<file path="src/rtl/control_unit_pipe_pkg.sv">
// Shared encodings for the decode-stage control unit: opcodes, control-bundle
// field encodings, FSM state codes and the reset/safe bundle.
package control_unit_pipe_pkg;

  localparam logic [6:0] OP_R      = 7'b0110011;
  localparam logic [6:0] OP_I      = 7'b0010011;
  localparam logic [6:0] OP_LOAD   = 7'b0000011;
  localparam logic [6:0] OP_STORE  = 7'b0100011;
  localparam logic [6:0] OP_BRANCH = 7'b1100011;
  localparam logic [6:0] OP_JAL    = 7'b1101111;
  localparam logic [6:0] OP_JALR   = 7'b1100111;
  localparam logic [6:0] OP_AUIPC  = 7'b0010111;
  localparam logic [6:0] OP_LUI    = 7'b0110111;

  localparam logic [6:0] F7_BASE = 7'b0000000;
  localparam logic [6:0] F7_ALT  = 7'b0100000;
  localparam logic [6:0] F7_MUL  = 7'b0000001;

  localparam int CNT_W = 4;

  typedef enum logic [2:0] {I_TYPE, S_TYPE, B_TYPE, U_TYPE, J_TYPE} imm_sel_e;
  typedef enum logic {DATA1, PC} alu_sel1_e;
  typedef enum logic {DATA2, IMM} alu_sel2_e;
  typedef enum logic [4:0] {
    ADD, SUB, SLL, SLT, SLTU, XOR, SRL, SRA, OR, AND,
    MUL, MULH, MULHSU, MULHU, DIV, DIVU, REM, REMU
  } alu_op_e;
  typedef enum logic [2:0] {B_NO, B_EQ, B_NE, B_LT, B_GE, B_LTU, B_GEU, B_JUMP} branch_e;
  typedef enum logic [1:0] {NO_W, MW_SB, MW_SH, MW_SW} mem_write_e;
  typedef enum logic [2:0] {NO_R, MR_LB, MR_LH, MR_LW, MR_LBU, MR_LHU} mem_read_e;
  typedef enum logic [1:0] {ALU, MEM, PC_4, IMM_WB} wb_sel_e;
  typedef enum logic {DIS, EN} write_en_e;
  typedef enum logic {IDLE, MD_BUSY} state_e;

  typedef struct packed {
    imm_sel_e   imm_sel;
    alu_sel1_e  alu_sel1;
    alu_sel2_e  alu_sel2;
    alu_op_e    alu_op;
    branch_e    branch;
    mem_write_e mem_write;
    mem_read_e  mem_read;
    wb_sel_e    wb_sel;
    write_en_e  write_en;
    logic [4:0] rd;
    logic       is_m;
  } bundle_t;

  localparam bundle_t BUNDLE_RST = '{
    imm_sel: I_TYPE, alu_sel1: DATA1, alu_sel2: DATA2, alu_op: ADD,
    branch: B_NO, mem_write: NO_W, mem_read: NO_R, wb_sel: ALU,
    write_en: DIS, rd: 5'd0, is_m: 1'b0
  };

endpackage

</file>
<file path="src/rtl/control_unit_pipe_decoder.sv">
// Purely combinational RV32I/M instruction decoder producing the control bundle.
module control_decoder
  import control_unit_pipe_pkg::*;
#(
  parameter int EN_M_EXT = 1
) (
  input  logic [31:0] instruction,
  output bundle_t     bundle,
  output logic        illegal
);

  logic [6:0] opcode;
  logic [2:0] funct3;
  logic [6:0] funct7;
  logic       unused_fields;
  bundle_t    b;
  logic       ill;

  assign opcode        = instruction[6:0];
  assign funct3        = instruction[14:12];
  assign funct7        = instruction[31:25];
  assign unused_fields = ^instruction[24:15];

  always_comb begin
    b        = BUNDLE_RST;
    b.rd     = instruction[11:7];
    ill      = 1'b0;
    case (opcode)
      OP_R: begin
        b.write_en = EN;
        case (funct7)
          F7_BASE: case (funct3)
            3'b000: b.alu_op = ADD;
            3'b001: b.alu_op = SLL;
            3'b010: b.alu_op = SLT;
            3'b011: b.alu_op = SLTU;
            3'b100: b.alu_op = XOR;
            3'b101: b.alu_op = SRL;
            3'b110: b.alu_op = OR;
            default: b.alu_op = AND;
          endcase
          F7_ALT: case (funct3)
            3'b000: b.alu_op = SUB;
            3'b101: b.alu_op = SRA;
            default: ill = 1'b1;
          endcase
          F7_MUL: begin
            if (EN_M_EXT != 0) begin
              b.is_m = 1'b1;
              case (funct3)
                3'b000: b.alu_op = MUL;
                3'b001: b.alu_op = MULH;
                3'b010: b.alu_op = MULHSU;
                3'b011: b.alu_op = MULHU;
                3'b100: b.alu_op = DIV;
                3'b101: b.alu_op = DIVU;
                3'b110: b.alu_op = REM;
                default: b.alu_op = REMU;
              endcase
            end else begin
              ill = 1'b1;
            end
          end
          default: ill = 1'b1;
        endcase
      end
      OP_I: begin
        b.write_en = EN;
        b.alu_sel2 = IMM;
        case (funct3)
          3'b000: b.alu_op = ADD;
          3'b010: b.alu_op = SLT;
          3'b011: b.alu_op = SLTU;
          3'b100: b.alu_op = XOR;
          3'b110: b.alu_op = OR;
          3'b111: b.alu_op = AND;
          3'b001: if (funct7 == F7_BASE) b.alu_op = SLL; else ill = 1'b1;
          default: begin
            if (funct7 == F7_BASE)     b.alu_op = SRL;
            else if (funct7 == F7_ALT) b.alu_op = SRA;
            else                       ill = 1'b1;
          end
        endcase
      end
      OP_LOAD: begin
        b.write_en = EN;
        b.alu_sel2 = IMM;
        b.wb_sel   = MEM;
        case (funct3)
          3'b000: b.mem_read = MR_LB;
          3'b001: b.mem_read = MR_LH;
          3'b010: b.mem_read = MR_LW;
          3'b100: b.mem_read = MR_LBU;
          3'b101: b.mem_read = MR_LHU;
          default: ill = 1'b1;
        endcase
      end
      OP_STORE: begin
        b.imm_sel  = S_TYPE;
        b.alu_sel2 = IMM;
        case (funct3)
          3'b000: b.mem_write = MW_SB;
          3'b001: b.mem_write = MW_SH;
          3'b010: b.mem_write = MW_SW;
          default: ill = 1'b1;
        endcase
      end
      OP_BRANCH: begin
        b.imm_sel = B_TYPE;
        case (funct3)
          3'b000: b.branch = B_EQ;
          3'b001: b.branch = B_NE;
          3'b100: b.branch = B_LT;
          3'b101: b.branch = B_GE;
          3'b110: b.branch = B_LTU;
          3'b111: b.branch = B_GEU;
          default: ill = 1'b1;
        endcase
      end
      OP_JAL: begin
        b.imm_sel  = J_TYPE;
        b.alu_sel1 = PC;
        b.alu_sel2 = IMM;
        b.branch   = B_JUMP;
        b.wb_sel   = PC_4;
        b.write_en = EN;
      end
      OP_JALR: begin
        b.alu_sel2 = IMM;
        b.branch   = B_JUMP;
        b.wb_sel   = PC_4;
        b.write_en = EN;
        if (funct3 != 3'b000) ill = 1'b1;
      end
      OP_AUIPC: begin
        b.imm_sel  = U_TYPE;
        b.alu_sel1 = PC;
        b.alu_sel2 = IMM;
        b.write_en = EN;
      end
      OP_LUI: begin
        b.imm_sel  = U_TYPE;
        b.alu_sel2 = IMM;
        b.wb_sel   = IMM_WB;
        b.write_en = EN;
      end
      default: ill = 1'b1;
    endcase
    // Illegal ops collapse to the safe bundle; RD is meaningless without a write.
    if (ill) b = BUNDLE_RST;
    if (b.write_en == DIS) b.rd = '0;
  end

  assign bundle  = b;
  assign illegal = ill;

endmodule

</file>
<file path="src/rtl/control_unit_pipe.sv">
// Decode-stage control unit: registered control bundle with a multi-cycle
// hold of the stage for RV32M ops.
module control_unit_pipe
  import control_unit_pipe_pkg::*;
#(
  parameter int EN_M_EXT   = 1,
  parameter int MD_LATENCY = 4
) (
  input  logic        CLK,
  input  logic        RESET,
  input  logic [31:0] INSTRUCTION,
  input  logic        IN_VALID,
  input  logic        STALL_IN,
  input  logic        FLUSH,
  output logic [2:0]  IMM_SEL,
  output logic        ALU_SEL1,
  output logic        ALU_SEL2,
  output logic [4:0]  ALU_OP,
  output logic [2:0]  BRANCH,
  output logic [1:0]  MEM_WRITE,
  output logic [2:0]  MEM_READ,
  output logic [1:0]  WB_SEL,
  output logic        WRITE_EN,
  output logic [4:0]  RD,
  output logic        OUT_VALID,
  output logic        ILLEGAL,
  output logic        STALL_OUT
);

  bundle_t          dec_bundle, bun_q, bun_d;
  logic             dec_illegal;
  state_e           state_q, state_d;
  logic [CNT_W-1:0] cnt_q, cnt_d;
  logic             valid_q, valid_d;
  logic             ill_q, ill_d;
  logic             unused_is_m;

  control_decoder #(.EN_M_EXT(EN_M_EXT)) u_decoder (
    .instruction (INSTRUCTION),
    .bundle      (dec_bundle),
    .illegal     (dec_illegal)
  );

  always_comb begin
    state_d = state_q;
    cnt_d   = cnt_q;
    valid_d = valid_q;
    ill_d   = ill_q;
    bun_d   = bun_q;
    if (FLUSH) begin
      valid_d = 1'b0;
      ill_d   = 1'b0;
      state_d = IDLE;
      cnt_d   = '0;
    end else if (STALL_IN) begin
      // hold everything
    end else if (state_q == MD_BUSY) begin
      if (cnt_q == '0) begin
        valid_d = 1'b1;
        state_d = IDLE;
      end else begin
        cnt_d = cnt_q - CNT_W'(1);
      end
    end else if (IN_VALID) begin
      bun_d = dec_bundle;
      ill_d = dec_illegal;
      if (dec_bundle.is_m && MD_LATENCY > 1) begin
        state_d = MD_BUSY;
        cnt_d   = CNT_W'(MD_LATENCY - 2);
        valid_d = 1'b0;
      end else begin
        valid_d = 1'b1;
      end
    end else begin
      valid_d = 1'b0;
    end
  end

  always_ff @(posedge CLK or negedge RESET) begin
    if (!RESET) begin
      state_q <= IDLE;
      cnt_q   <= '0;
      valid_q <= 1'b0;
      ill_q   <= 1'b0;
      bun_q   <= BUNDLE_RST;
    end else begin
      state_q <= state_d;
      cnt_q   <= cnt_d;
      valid_q <= valid_d;
      ill_q   <= ill_d;
      bun_q   <= bun_d;
    end
  end

  assign STALL_OUT   = (state_q == MD_BUSY) || STALL_IN;
  assign OUT_VALID   = valid_q;
  assign ILLEGAL     = ill_q;
  assign IMM_SEL     = bun_q.imm_sel;
  assign ALU_SEL1    = bun_q.alu_sel1;
  assign ALU_SEL2    = bun_q.alu_sel2;
  assign ALU_OP      = bun_q.alu_op;
  assign BRANCH      = bun_q.branch;
  assign MEM_WRITE   = bun_q.mem_write;
  assign MEM_READ    = bun_q.mem_read;
  assign WB_SEL      = bun_q.wb_sel;
  assign WRITE_EN    = bun_q.write_en;
  assign RD          = bun_q.rd;
  assign unused_is_m = bun_q.is_m;

endmodule

</file>
<file path="config.mk">
export PLATFORM = asap7
export DESIGN_NAME = control_unit_pipe
export DESIGN_NICKNAME = d
export VERILOG_FILES = /design/src/rtl/control_unit_pipe_pkg.sv /design/src/rtl/control_unit_pipe_decoder.sv /design/src/rtl/control_unit_pipe.sv
export SDC_FILE = /design/constraint.sdc
export NUM_CORES = 1
export LEC_CHECK = 0
export ABC_AREA = 1
export BUFFER_PORTS_ARGS = -buffer_cell BUFx2_ASAP7_75t_R
export CAP_MARGIN = 15
export CORE_ASPECT_RATIO = 0.7
export CORE_MARGIN = 3
export CORE_UTILIZATION = 56
export CORNER = TC
export CTS_CLUSTER_SIZE = 8
export DETAILED_ROUTE_END_ITERATION = 16
export HOLD_SLACK_MARGIN = 2.0
export PLACE_DENSITY = 0.84
export SLEW_MARGIN = 30
export SYNTH_ARGS = -nofsm -noshare
export SYNTH_HDL_FRONTEND = slang
export SYNTH_SLANG_ARGS = --single-unit
export TNS_END_PERCENT = 10
</file>
<file path="constraint.sdc">
# times in ps, capacitances in fF
create_clock -name CLK -period 307 [get_ports CLK]
set_input_delay 30.7 -clock CLK [delete_from_list [all_inputs] [get_ports CLK]]
set_output_delay 30.7 -clock CLK [all_outputs]
set_load 2 [all_outputs]
</file>
==> results of run 1 <==
[routing by layer]
layer | GRT usage [%] | vias to the layer above | part of all wire [%]
M7 | 0 | - | 0
M6 | 0 | 0 | 0
M5 | 1.38 | 0 | 3.1
M4 | 3.37 | 28 | 19
M3 | 8.40 | 200 | 41
M2 | 11.2 | 1455 | 37
M1 | - | 1110 | -
[power groups by stage]
stage / combinational, uW / clock [uW] / sequential [uW]
3_3_place_gp: 70.4 / 0 / 84.4
4_1_cts: 72.9 / 90.8 / 81.8
5_1_grt: 76.9 / 94.7 / 82.1
2_1_floorplan: 56.6 / 0 / 83.8
6_report: 72.8 / 90.6 / 81.8
3_5_place_dp: 71.5 / 0 / 84.5
[per-stage QoR]
step           setup WS (ps)  util (%)  instance area (sq um)  total power (uW)
6_report                51.4      71.4                   45.2               245
3_3_place_gp            45.6      69.4                   44.0               155
2_1_floorplan           63.5         -                   39.4               140
5_1_grt                 42.0      71.4                   45.2               254
4_1_cts                 52.5      71.4                   45.2               245
3_5_place_dp            42.6      69.4                   44.0               156
[kinds of logic after synthesis]
logic type,share of synthesized area [%]
simple gates,32.9
buf+inv,12.0
compound gates,21.2
flops,33.0
xor+xnor,0.845
other cells,0.115
[area by class of cell]
type	count	area [sq um]	area share [%]
sequential	33	12.5	27.7
tap	48	1.40	3.09
timing repair buffer	64	4.77	10.5
tie	33	1.44	3.19
multi-input combinational	195	20.8	46.1
inverter	72	3.43	7.57
clock buffer	8	0.846	1.87
[cell usage in the layout (no fill, tap or decap), drive strengths merged]
cell,instances
AOI21,10
OA211,1
AO32,2
OAI22,2
AO22,1
NOR3,3
BUF,72
AO21,14
OA21,13
OR3,5
XNOR2,2
OAI21,29
INV,72
NOR2,36
AND3,10
AND2,7
NAND3,9
AOI211,1
NAND2,49
TIEHI,33
DFFASRHQN,33
AND4,1
[worst paths after layout]
kind | endpoint | cells past startpoint | slack (ps)
max | cnt_q[2] | 7 | 51
min | RD[0] | 4 | 8
max reg2reg | cnt_q[2] | 7 | 51
min reg2reg | ALU_OP[1] | 1 | 55
max in group asynchronous | MEM_READ[1] | 2 | 260
min in group asynchronous | cnt_q[3] | 2 | 13
[state kept, by name, summed over array words and instances (netlist names)]
signal	cells
ALU_SEL1	1
ILLEGAL	1
MEM_WRITE	2
ALU_SEL2	1
OUT_VALID	1
IMM_SEL	3
state_q	1
RD	5
BRANCH	3
ALU_OP	5
cnt_q	4
MEM_READ	3
WB_SEL	2
WRITE_EN	1
[timing repair]
action / 4_1_cts / 5_1_grt
hold buffers: 6 / 0
endpoints found under the setup margin: 0 / 0
hold endpoints to repair: 21 / 0
[worst register-to-register path: stages (launching register included)]
cell	delay (ps)
DFFASRHQNx1_ASAP7_75t_R	81
NAND2x1_ASAP7_75t_R	30
NOR2x1_ASAP7_75t_R	25
AND2x2_ASAP7_75t_R	28
INVx1_ASAP7_75t_R	8
AND4x1_ASAP7_75t_R	41
OAI21x1_ASAP7_75t_R	17
OAI21x1_ASAP7_75t_R	10
==> results.md, run 1 <==
- The cell-internal power is 152 uW.
- In this run switching power makes up between 30% and 40% of total power.
- Counting instances in the post-synthesis netlist gives the leading cell types as INVx1_ASAP7_75t_R, NAND2x1_ASAP7_75t_R, DFFASRHQNx1_ASAP7_75t_R.
- The hold violation total from the final report is 0.
- The number of warning messages in the yosys log is 1.
- Detailed placement ended at an HPWL of about 700 um.
- The required time at the worst-slack endpoint is 343 ps.
- Per report_power, the clock group accounts for 37.0% of the total.
- The maximum net fanout on the critical path is 4.
- The effective utilization at floorplan is 59.9%.
- The power per cell area is 5420 nW/um^2.
- The critical path's most frequent cell is OAI21x1_ASAP7_75t_R.
- On the final layout, the worst clock skew is 5.02 ps.
- The buffer type at the clock tree root is BUFx2_ASAP7_75t_R.
- After the flow finishes, the layout carries non-filler instances totaling 453.
- The number of global-route vias before repair is 2531.
- In the routed design, unresolved DRC markers number 0.
- The peak supply drop is 1.97 mV.
- The data arrival time of the critical path is 291 ps.
- Clock tree synthesis found a total of 33 sinks.
- The clock insertion delay at the later pin of the skew report is between 50 and 60 ps.
- The worst path buffer plus inverter count is 1.
- Synthesis produced a little over 300 cells.
- The net total in the final layout is ~440.
- Relative to the synthesized area, the layout overhead comes to 19.2%.
- Per report_power, the combinational group accounts for 29.7% of the total.
- The area enclosed by the die boundary is 204 sq um.
- The number of I/O pins is 66.
- The run finished with clean final reports.
- Walking the worst path, the cells encountered are NAND2x1 > NOR2x1 > AND2x2 > INVx1 > AND4x1 > OAI21x1 > OAI21x1.
- The maximum clock frequency is 3.91 GHz.
- The buffer depth of the longest clock path is 2.
- The repair_antennas step left the layout with diodes totalling 0.
- The die is 15.8 um wide.
- The share of the synthesized area in the top cell type is 33.0%.
- In this run the core area contains 24 standard-cell rows.
- The worst hold path begins at INSTRUCTION[7].
- The total area inside the core boundary comes to 63.3 sq um.
- After global routing the overflow that remains totals 0.
- Entering global routing, the biggest net connects 34 pins.
- The number of gates resized after CTS was 0.
- For the final routed database, the setup TNS stands at 0 ps.
- At the pin with the least slew margin, the transition time is 143 ps.
- The worst setup path is captured at a flip-flop.
- The M3 wire length is 344 um.
- The reg-to-reg critical path startpoint is cnt_q[0].
- The launching instance or port of the critical path is cnt_q[0].
- The number of storage elements in the synthesis netlist is 33.
- In this run, distinct cell masters in the synthesized netlist total 34.
- On the critical path the largest part of the delay comes from simple AND/OR/NAND/NOR gates.
- The number of detailed-route iterations in the first pass is 3.
- In the global route stage, overall resource usage came out at 4.96%.
- The ratio of cells with drive above 1 in the final layout is just under 30%.
- The kind of path behind the tightest hold check is in -> reg.
- Setup violations remaining at the end of the flow were counted as 0.
- The netlist area before placement is 38.0 sq um.
- Once detail routing completed, the nets flagged for antenna violations numbered 0.
- The TritonCTS clock tree is done.
- The via count of the routed design is ~2800.
- Wire segments on M4 add up to 155 um in the final route.
- The number of port buffers is 55.
- The synthesized area divided by synthesized cell count is 0.123 sq um.
- The final routed wire length divided by cell count is 1.83 um.
- The element type at the critical path start is a flip-flop.
- The global-route wire length before repair is 1280 um.
- Once the clock tree was built, the setup fixing pass inserted 0 buffers.
- Setup repair after global routing left no endpoint under its margin.
- The reported max-cap violation count is 0.
- The number of instances in the placed design is 439.
- Summed over all cells, the static leakage comes to 0.0347 uW.
- The post-route M2 wirelength is 303 um.
- The most used flip-flop cell after synthesis is DFFASRHQNx1_ASAP7_75t_R.
- The total number of H-tree levels is 2.
- In this design, the stage delay of the slowest critical-path cell is 81 ps.
- The clock period could shrink to 256 ps.
- In this run, the number of DRC markers left after iteration 0 of detailed routing was 76.
- The net switching power of the design is between 90 and 100 uW.
- In the synthesized netlist the async set-or-reset flop fraction comes to 100%.
- The congestion estimate from routability-driven global placement came to 0.549.
- The type of the worst setup path is reg -> reg.
- Per report_power, the sequential group accounts for 33.4% of the total.
- The clock input transition at the sequential cells of the worst setup and hold paths is 33 ps.
- The max-slew violation count came to 0.
- Sorting the synthesized cells by area gives the leading types as DFFASRHQNx1_ASAP7_75t_R, NAND2x1_ASAP7_75t_R, OAI21x1_ASAP7_75t_R, INVx1_ASAP7_75t_R, NOR2x1_ASAP7_75t_R.
- By instance count, the leading cell after synthesis is INVx1_ASAP7_75t_R.
- The number of fillers in the final layout is 364.
- Wires add up to 829 um.
- Hold timing on the final database bottoms out at a slack of 8.43 ps.
- Measured along the y axis, the die boundary spans 12.9 um.
- For this run, the register share of the synthesized area comes to 33.0%.
- Measured against its own limit, the worst slew margin works out to 55.3%.
- The average vias per placed instance is 6.17.
- The period utilization is 83.3%.
- The total CTS buffers is 5.
- For this design, the slowest cell found on the critical path is DFFASRHQNx1_ASAP7_75t_R.
- The synthesized design spends more area on one cell type than any other, namely DFFASRHQNx1_ASAP7_75t_R.
No activity file was read; power rests on OpenSTA's default activity.
==> run 2, diff against run 1 <==
--- a/config.mk
+++ b/config.mk
@@ -5,17 +5,17 @@
 export SDC_FILE = /design/constraint.sdc
 export NUM_CORES = 1
 export LEC_CHECK = 0
-export ABC_AREA = 1
+export ABC_AREA = 0
 export BUFFER_PORTS_ARGS = -buffer_cell BUFx2_ASAP7_75t_R
 export CAP_MARGIN = 15
 export CORE_ASPECT_RATIO = 0.7
 export CORE_MARGIN = 3
-export CORE_UTILIZATION = 56
+export CORE_UTILIZATION = 49
 export CORNER = TC
 export CTS_CLUSTER_SIZE = 8
 export DETAILED_ROUTE_END_ITERATION = 16
 export HOLD_SLACK_MARGIN = 2.0
-export PLACE_DENSITY = 0.84
+export PLACE_DENSITY = 0.79
 export SLEW_MARGIN = 30
 export SYNTH_ARGS = -nofsm -noshare
 export SYNTH_HDL_FRONTEND = slang
==> constraint.sdc (replaced) <==
# times in ps, capacitances in fF
create_clock -name CLK -period 230 [get_ports CLK]
set_input_delay 23 -clock CLK [delete_from_list [all_inputs] [get_ports CLK]]
set_output_delay 23 -clock CLK [all_outputs]
set_load 2 [all_outputs]
==> run 2 against run 1 <==
Compared with the run above: the flow now finishes with violations (setup timing); worst hold slack got worse by 4.7 ps; power rose by 27%; die area is 1.9% higher; sequential power up 31%; sequential cell count is the same; maximum frequency grew 10%; critical path depth shrank 2; global-route usage up 0.11 points; final cell count fell by 2.6%; clock power rose by 17%; sequential share of layout area down 0.46 points.
==> results.md, run 2 <==
- The number of design-rule violations left by the first detailed-router iteration is 62.
- The ratio of cells with drive above 1 in the final layout is 46.5%.
- In the detailed route, the total length drawn on M4 is 136 um.
- Summed over all nets, the half-perimeter wirelength after detailed placement is ~730 um.
- The maximum clock frequency is around 4.3 GHz.
- The worst setup skew after layout is 5.20 ps.
- The relative contribution of the clock network to total power is roughly 34%.
- In the final routing, the length of wire on M2 measures approximately 330 um.
- The transition time at the pin with the least slew margin is ~150 ps.
- Entering global routing, the biggest net connects 34 pins.
- The M3 wire length is about 380 um.
- The peak supply drop is around 2.8 mV.
- The root buffer cell chosen for the clock tree is BUFx2_ASAP7_75t_R.
- The static leakage power is 0.0388 uW.
- The fraction of the mapped netlist area in compound gates is between 20% and 30%.
- The final-report setup violation count is 2.
- The hold violation total from the final report is 0.
- The number of detailed-route iterations in the first pass is 4.
- The area occupied by registers is between 10 and 15 sq um.
- The core region is 67.1 sq um.
- Setup repair after global routing could not meet its margin everywhere.
- The netlist area before placement is roughly 34 sq um.
- The top routing layer in use is M5.
- The synthesized design spends more area on one cell type than any other, namely DFFASRHQNx1_ASAP7_75t_R.
- Summing the sequential cell areas from Yosys gives about 36% of the chip area.
- The number of port buffers is between 50 and 60.
- In this run the post-CTS setup repair buffer count came out at 0.
- The remaining antenna violation count is 0.
- After technology mapping, the gate count stands at 260.
- The most frequently used flop master after synthesis is DFFASRHQNx1_ASAP7_75t_R.
- The floorplan has 25 rows.
- TritonCTS built the clock tree.
- The sequential share of power is 34.3%.
- The post-route minimum period is 232 ps.
- The power per cell area is 6790 nW/um^2.
- The area enclosed by the die boundary is 208 sq um.
- The element type at the critical path start is a flip-flop.
- The most frequent standard cell in the layout excluding fill and tap cells is BUFx2_ASAP7_75t_R.
- Clock latency on the worst-skew pair, taken at its later pin, is around 53 ps.
- Prior to clock tree synthesis, the placed netlist has a worst setup slack of -23.6 ps.
- The routability congestion estimate from global placement is 0.567.
- After synthesis, the largest family of logic cells by area is compound AO/OA/AOI/OAI gates.
- The die is 13.0 um tall.
- The number of design rule violations left after detail routing is 0.
- The final hold slack is 3.75 ps.
- The design draws approximately 310 uW.
- Dividing the synthesized area by the synthesized cell count gives 0.132 sq um.
- The total CTS buffers is 5.
- The flow ran to the end, but the final reports show violations.
- Internal power comes to roughly 200 uW.
- The reported max-cap violation count is 0.
- Once the floorplan was initialized, standard cells occupied 51.1% of the core.
- At the end of the flow the core is filled with cells to 68.6%.
- By count the netlist is led by INVx1_ASAP7_75t_R, DFFASRHQNx1_ASAP7_75t_R, AND3x1_ASAP7_75t_R.
- The share of power burned in combinational logic is 31.7%.
- Leaving out fill and tap cells, the most frequent cells in the layout are BUFx2_ASAP7_75t_R, INVx1_ASAP7_75t_R, BUFx3_ASAP7_75t_R.
- The average vias per placed instance is 6.88.
- The parity-gate share of the synthesized area counting xor and xnor cells is 0.936%.
- The area used by multi-input combinational logic is 18.7 sq um.
- The post-route worst setup slack is -1.69 ps.
- The switching share of power is 37.4%.
- The final reports fail on setup timing.
- The number of clock sinks is 33.
- The max-slew violation count is 0.
- The critical path capture point type is a flip-flop.
- The total number of H-tree levels is 2.
- The global-route wire length before repair is 1380 um.
- Ranked by total cell area, the synthesized netlist is headed by DFFASRHQNx1_ASAP7_75t_R, INVx1_ASAP7_75t_R, OA21x2_ASAP7_75t_R, AND3x1_ASAP7_75t_R, AO21x1_ASAP7_75t_R.
- The number of warning messages in the yosys log is 1.
- The number of storage elements in the synthesis netlist is 33.
- The kind of path behind the tightest hold check is in -> async.
- In this run the count of I/O pins placed on the die edge is 66.
- The remaining max-slew budget at the tightest pin is 53.9%.
- The required time at the worst-slack endpoint is 268 ps.
- The critical path starts at cnt_q[1].
- The most common cell in the synthesized netlist is INVx1_ASAP7_75t_R.
- After synthesis, the share of flip-flops with an asynchronous set or reset is 100%.
- The number of global-route vias before repair is 2732.
- For this design the total switching power over the nets is 117 uW.
- The all-layer global routing usage is 5.07%.
- At the end of the flow, the number of nets in the layout was 427.
- The share of the synthesized area in the top cell type is 36.5%.
- The adder-cell share of the synthesized area is 0%.
- After detailed routing, the average wire length per cell comes to 2.02 um.
- The routed layout has 3033 vias.
- Wires add up to 893 um.
- In the final timing run, aggregate negative setup slack is -2.47 ps.
- The reg-to-reg critical path startpoint is cnt_q[1].
- After filler insertion, the fill cell instance count of the layout stands at around 370.
- The clock input transition at the sequential cells of the worst setup and hold paths is approximately 35 ps.
- The period utilization is 101%.
- STA puts the critical path data arrival time at 269 ps.
- By startpoint and endpoint, the worst setup path is classified as reg -> reg.
- In this run, distinct cell masters in the synthesized netlist total 41.
- The antenna diode count is 0.
- The buffer depth of the longest clock path is 2.
- Relative to the synthesized area, the layout overhead comes to 34.2%.
- The total grt overflow is 0.
- The die is roughly 16 um wide.
- The maximum net fanout on the critical path is 4.
- The area share of and/or/nand/nor cells after synthesis is 25.4%.
==> run 2: cell types whose count changed in the layout (fill, tap and decap cells not counted), moves of 7 or more <==
cell	delta
NAND2x1_ASAP7_75t_R	-36
BUFx6f_ASAP7_75t_R	+12
NOR2x1_ASAP7_75t_R	-22
AND3x1_ASAP7_75t_R	+9
NAND3x1_ASAP7_75t_R	-7
AO32x1_ASAP7_75t_R	+10
BUFx3_ASAP7_75t_R	+36
OAI21x1_ASAP7_75t_R	-24
INVx1_ASAP7_75t_R	-21
AND2x2_ASAP7_75t_R	+9
==> run 2: what timing repair did <==
item / CTS / global route
endpoints found under the hold margin: 33 / 1
cloned: 0 / 0
resized for setup: 5 / 3
pin swaps: 0 / 1
hold buffers: 1 / 1
setup endpoints to repair: 3 / 9
==> run 2: worst max-delay path, stage by stage (launching register included) <==
cell and delay [ps]:
DFFASRHQNx1_ASAP7_75t_R 75, AND4x2_ASAP7_75t_R 30, BUFx3_ASAP7_75t_R 21, OR5x1_ASAP7_75t_R 45
OA211x2_ASAP7_75t_R 36, INVx1_ASAP7_75t_R 9
==> run 2: worst paths after layout <==
check,end,slack [ps],depth (start not counted)
worst max-delay path,cnt_q[2],-2,5
worst min-delay path,state_q,4,2
worst max register to register,cnt_q[2],-2,5
worst min register to register,MEM_WRITE[0],56,1
max in group asynchronous,IMM_SEL[0],189,2
min in group CLK,state_q,5,3
==> run 2: area by class of cell <==
cell class	instances	share of cell area (%)
inverters	43	4.09
tie cells	33	3.14
clock inverters	2	0.317
well taps	50	3.17
flip-flops and latches	33	27.2
multi-input cells	167	40.6
clock buffers	6	1.24
repair buffers	107	20.2
==> run 2: logic make-up (layout without fill, tap and decap cells) <==
| family | after synthesis | in the layout |
|---|---|---|
| other cells | 1 | 33 |
| buf+inv | 59 | 158 |
| xor+xnor | 2 | 2 |
| simple gates | 84 | 84 |
| flops | 33 | 33 |
| compound gates | 81 | 81 |
==> run 2: routing by layer <==
| metal | track usage (%) | up-vias |
|---|---|---|
| M4 | 2.86 | 33 |
| M3 | 9.13 | 232 |
| M5 | 1.51 | 0 |
| M2 | 11.2 | 1610 |
| M1 | - | 1158 |
| M7 | 0 | - |
| M6 | 0 | 0 |
==> run 2: power by group through the flow <==
stage	clock network, uW	logic (uW)	registers [uW]
global route	112	104	107
finish	106	99.1	107
global placement	0	96.0	111
floorplan	0	58.4	111
detailed placement	0	97.1	111
CTS	107	98.1	107
==> run 2: stage by stage <==
stage / area [sq um] / cells
CTS: 45.8 / 440
finish: 46.0 / 441
global placement: 44.8 / 431
floorplan: 35.7 / 292
detailed placement: 44.8 / 431
global route: 46.0 / 441
==> run 3, diff against run 2 <==
--- a/config.mk
+++ b/config.mk
@@ -7,7 +7,6 @@
 export LEC_CHECK = 0
 export ABC_AREA = 0
 export BUFFER_PORTS_ARGS = -buffer_cell BUFx2_ASAP7_75t_R
-export CAP_MARGIN = 15
 export CORE_ASPECT_RATIO = 0.7
 export CORE_MARGIN = 3
 export CORE_UTILIZATION = 49
@@ -16,6 +15,7 @@
 export DETAILED_ROUTE_END_ITERATION = 16
 export HOLD_SLACK_MARGIN = 2.0
 export PLACE_DENSITY = 0.79
+export SKIP_LAST_GASP = 1
 export SLEW_MARGIN = 30
 export SYNTH_ARGS = -nofsm -noshare
 export SYNTH_HDL_FRONTEND = slang
==> run 3 against run 2 <==
Compared with the run above: the flow still finishes with violations (setup timing); worst hold slack got worse by 0.65 ps; clock skew fell by 0.23 ps; non-clock buffer count rose by 1; setup slack improved by 1.2 ps; first-iteration DRC count fell by 16%; via count barely moved; power rose by 0.13%; cell area barely moved; sequential share of layout area barely moved; global-route usage barely moved; critical endpoint unchanged.
==> results.md, run 3 (synthesis results as in run 2) <==
- Setup slack on the worst reg-to-reg path comes out at -0.5 ps.
- 0 antenna diodes ended up in the layout.
- The number of design-rule violations left by the first detailed-router iteration is 52.
- Counting tap cells, the placed design contains a total of 431 instances.
- The M4 wirelength from detailed routing is 131 um.
- The TritonCTS clock tree is done.
- The top routing layer in use is M5.
- Sequential cells burn 34.3% of the power.
- The remaining max-slew budget at the tightest pin is 53.5%.
- The clock input transition at the sequential cells of the worst setup and hold paths is 35 ps.
- The filler cells instantiated in the layout total 374.
- The hold violation total from the final report is 0.
- Data on the critical path arrives at its endpoint at 269 ps.
- The clock passes through at most 2 buffers.
- At the end of the flow the core is filled with cells to 68.6%.
- The number of design rule violations left after detail routing is 0.
- Global routing used 5.07% of the available tracks.
- Combinational logic burns 31.7% of the power.
- The number of clock sinks is 33.
- Dividing the detail-routed wire length by the instance count gives 2.02 um.
- The tightest min-delay check is of the in -> async type.
- The routability congestion estimate from global placement is 0.567.
- The final reports fail on setup timing.
- The most frequent standard cell in the layout excluding fill and tap cells is BUFx2_ASAP7_75t_R.
- The run finished, with violations left.
- In the finished design, the share of the clock period the worst path needs comes to 100%.
- In the layout the commonest cells are BUFx2_ASAP7_75t_R, INVx1_ASAP7_75t_R, BUFx3_ASAP7_75t_R.
- The area inside the core boundary is 67.1 sq um.
- The net total in the final layout is around 430.
- The static leakage power is 0.0388 uW.
- The area used by multi-input combinational logic is 18.7 sq um.
- Clock latency on the worst-skew pair, taken at its later pin, is 53 ps.
- The switching share of power is 37.5%.
- In the detailed route, the total length drawn on M3 is 387 um.
- The maximum net fanout on the critical path is 4.
- The post-synthesis to final-layout area growth is 34.3%.
- STA classifies the critical path endpoint as a flip-flop.
- The post-route M2 wirelength is 336 um.
- The maximum number of pins on one net before global-route repair is 34.
- Measured along the x axis, the die boundary spans 16.0 um.
- Port buffering added 55 buffers.
- Between clock sinks in the finished design, the worst skew comes to between 4 and 5 ps.
- In this run the remaining antenna-violating nets after routing total 0.
- The final instance count without filler cells is 442.
- The post-layout total power is ~310 uW.
- The die is 13.0 um tall.
- The standard-cell row count is 25.
- The final route contains slightly above 3000 vias.
- The type of the worst setup path is reg -> reg.
- The required time at the worst-slack endpoint is 268 ps.
- Dividing the detail-routed via count by the number of cells gives 6.86.
- Setup slack on the critical path of the routed design comes to -0.488 ps.
- The area occupied by registers is between 10 and 15 sq um.
- The net switching power of the design is 117 uW.
- The cell-internal power is 196 uW.
- The total grt overflow is 0.
- The peak supply drop is 2.79 mV.
- The final-report setup violation count is 1.
- The max-slew violation count is 0.
- The reported max-cap violation count is 0.
- The area enclosed by the die boundary is 208 sq um.
- The power per cell area is slightly below 7000 nW/um^2.
- The number of detailed-route iterations in the first pass is 4.
- The number of global-route vias before repair is 2732.
- The relative contribution of the clock network to total power is 34.0%.
- STA classifies the critical path startpoint as a flip-flop.
- Subtracting the final worst setup slack from the clock period gives between 200 and 250 ps.
- The maximum clock frequency is 4.34 GHz.
- Wires add up to 895 um.
- The first global-routing pass estimated 1390 um of wire.
- Cells with a size suffix above 1 make up a little under half of the layout.
- 66 I/O pins were placed.
- The effective utilization at floorplan is between 50% and 60%.
- The total CTS buffers is 5.
- The HPWL after detailed placement is 730 um.
- The total number of H-tree levels is 2.
- Setup repair after global routing could not meet its margin everywhere.
- The transition time at the pin with the least slew margin is 149 ps.
- The buffer type at the clock tree root is BUFx2_ASAP7_75t_R.
-- run 3: what timing repair did --
item / in CTS / in global routing
hold endpoints to repair: 33 / 1
setup endpoints to repair: 3 / 9
pin swaps: 0 / 2
resized for setup: 3 / 4
hold buffers: 1 / 1
setup buffers: 0 / 1
-- run 3: path summary, 6_finish.rpt --
path,start,end,cells after the start
setup reg to reg,cnt_q[1],cnt_q[2],5
setup / recovery,cnt_q[1],cnt_q[2],5
hold / removal,RESET,state_q,2
min in group CLK,INSTRUCTION[9],RD[2],3
max in group asynchronous,RESET,ALU_SEL1,2
hold reg to reg,MEM_WRITE[0],MEM_WRITE[0],1
-- run 3: cell type report --
class                      count  share of cell area [%]
clock buffer                   6                    1.24
clock inverter                 2                   0.317
inverter                      43                    4.09
multi-input combinational    167                    40.6
sequential                    33                    27.2
tap                           50                    3.17
tie                           33                    3.14
timing repair buffer         108                    20.3
-- run 3: metrics by stage --
stage / setup TNS (ps) / setup WS, ps / instance area, sq um / hold WS (ps)
after floorplan: -2.89 / -2.89 / 35.7 / 1.84
after global placement: -227 / -19.9 / 44.8 / 54.0
after detailed placement: -283 / -23.6 / 44.8 / 54.6
after CTS: -4.54 / -2.52 / 45.7 / 2.52
after global routing: -42.1 / -6.40 / 46.0 / 2.75
final: -0.488 / -0.488 / 46.0 / 3.10
-- run 3: layer usage --
layer	GRT usage, %	vias to the layer above
M2	11.2	1620
M5	1.51	0
M7	0	-
M4	2.86	38
M1	-	1160
M6	0	0
M3	9.13	216
-- run 3: power groups by stage --
| stage | logic (uW) | clock network, uW | registers [uW] |
|---|---|---|---|
| floorplan | 58.4 | 0 | 111 |
| CTS | 97.8 | 107 | 107 |
| finish | 99.2 | 106 | 107 |
| global route | 104 | 112 | 107 |
| detailed placement | 97.1 | 0 | 111 |
| global placement | 96.0 | 0 | 111 |
-- run 3: worst max-delay path, cell delays in order, from the launching register on --
cell and delay [ps]:
DFFASRHQNx1_ASAP7_75t_R 75, AND4x2_ASAP7_75t_R 29, BUFx3_ASAP7_75t_R 21, OR5x1_ASAP7_75t_R 45
OA211x2_ASAP7_75t_R 36, INVx1_ASAP7_75t_R 9
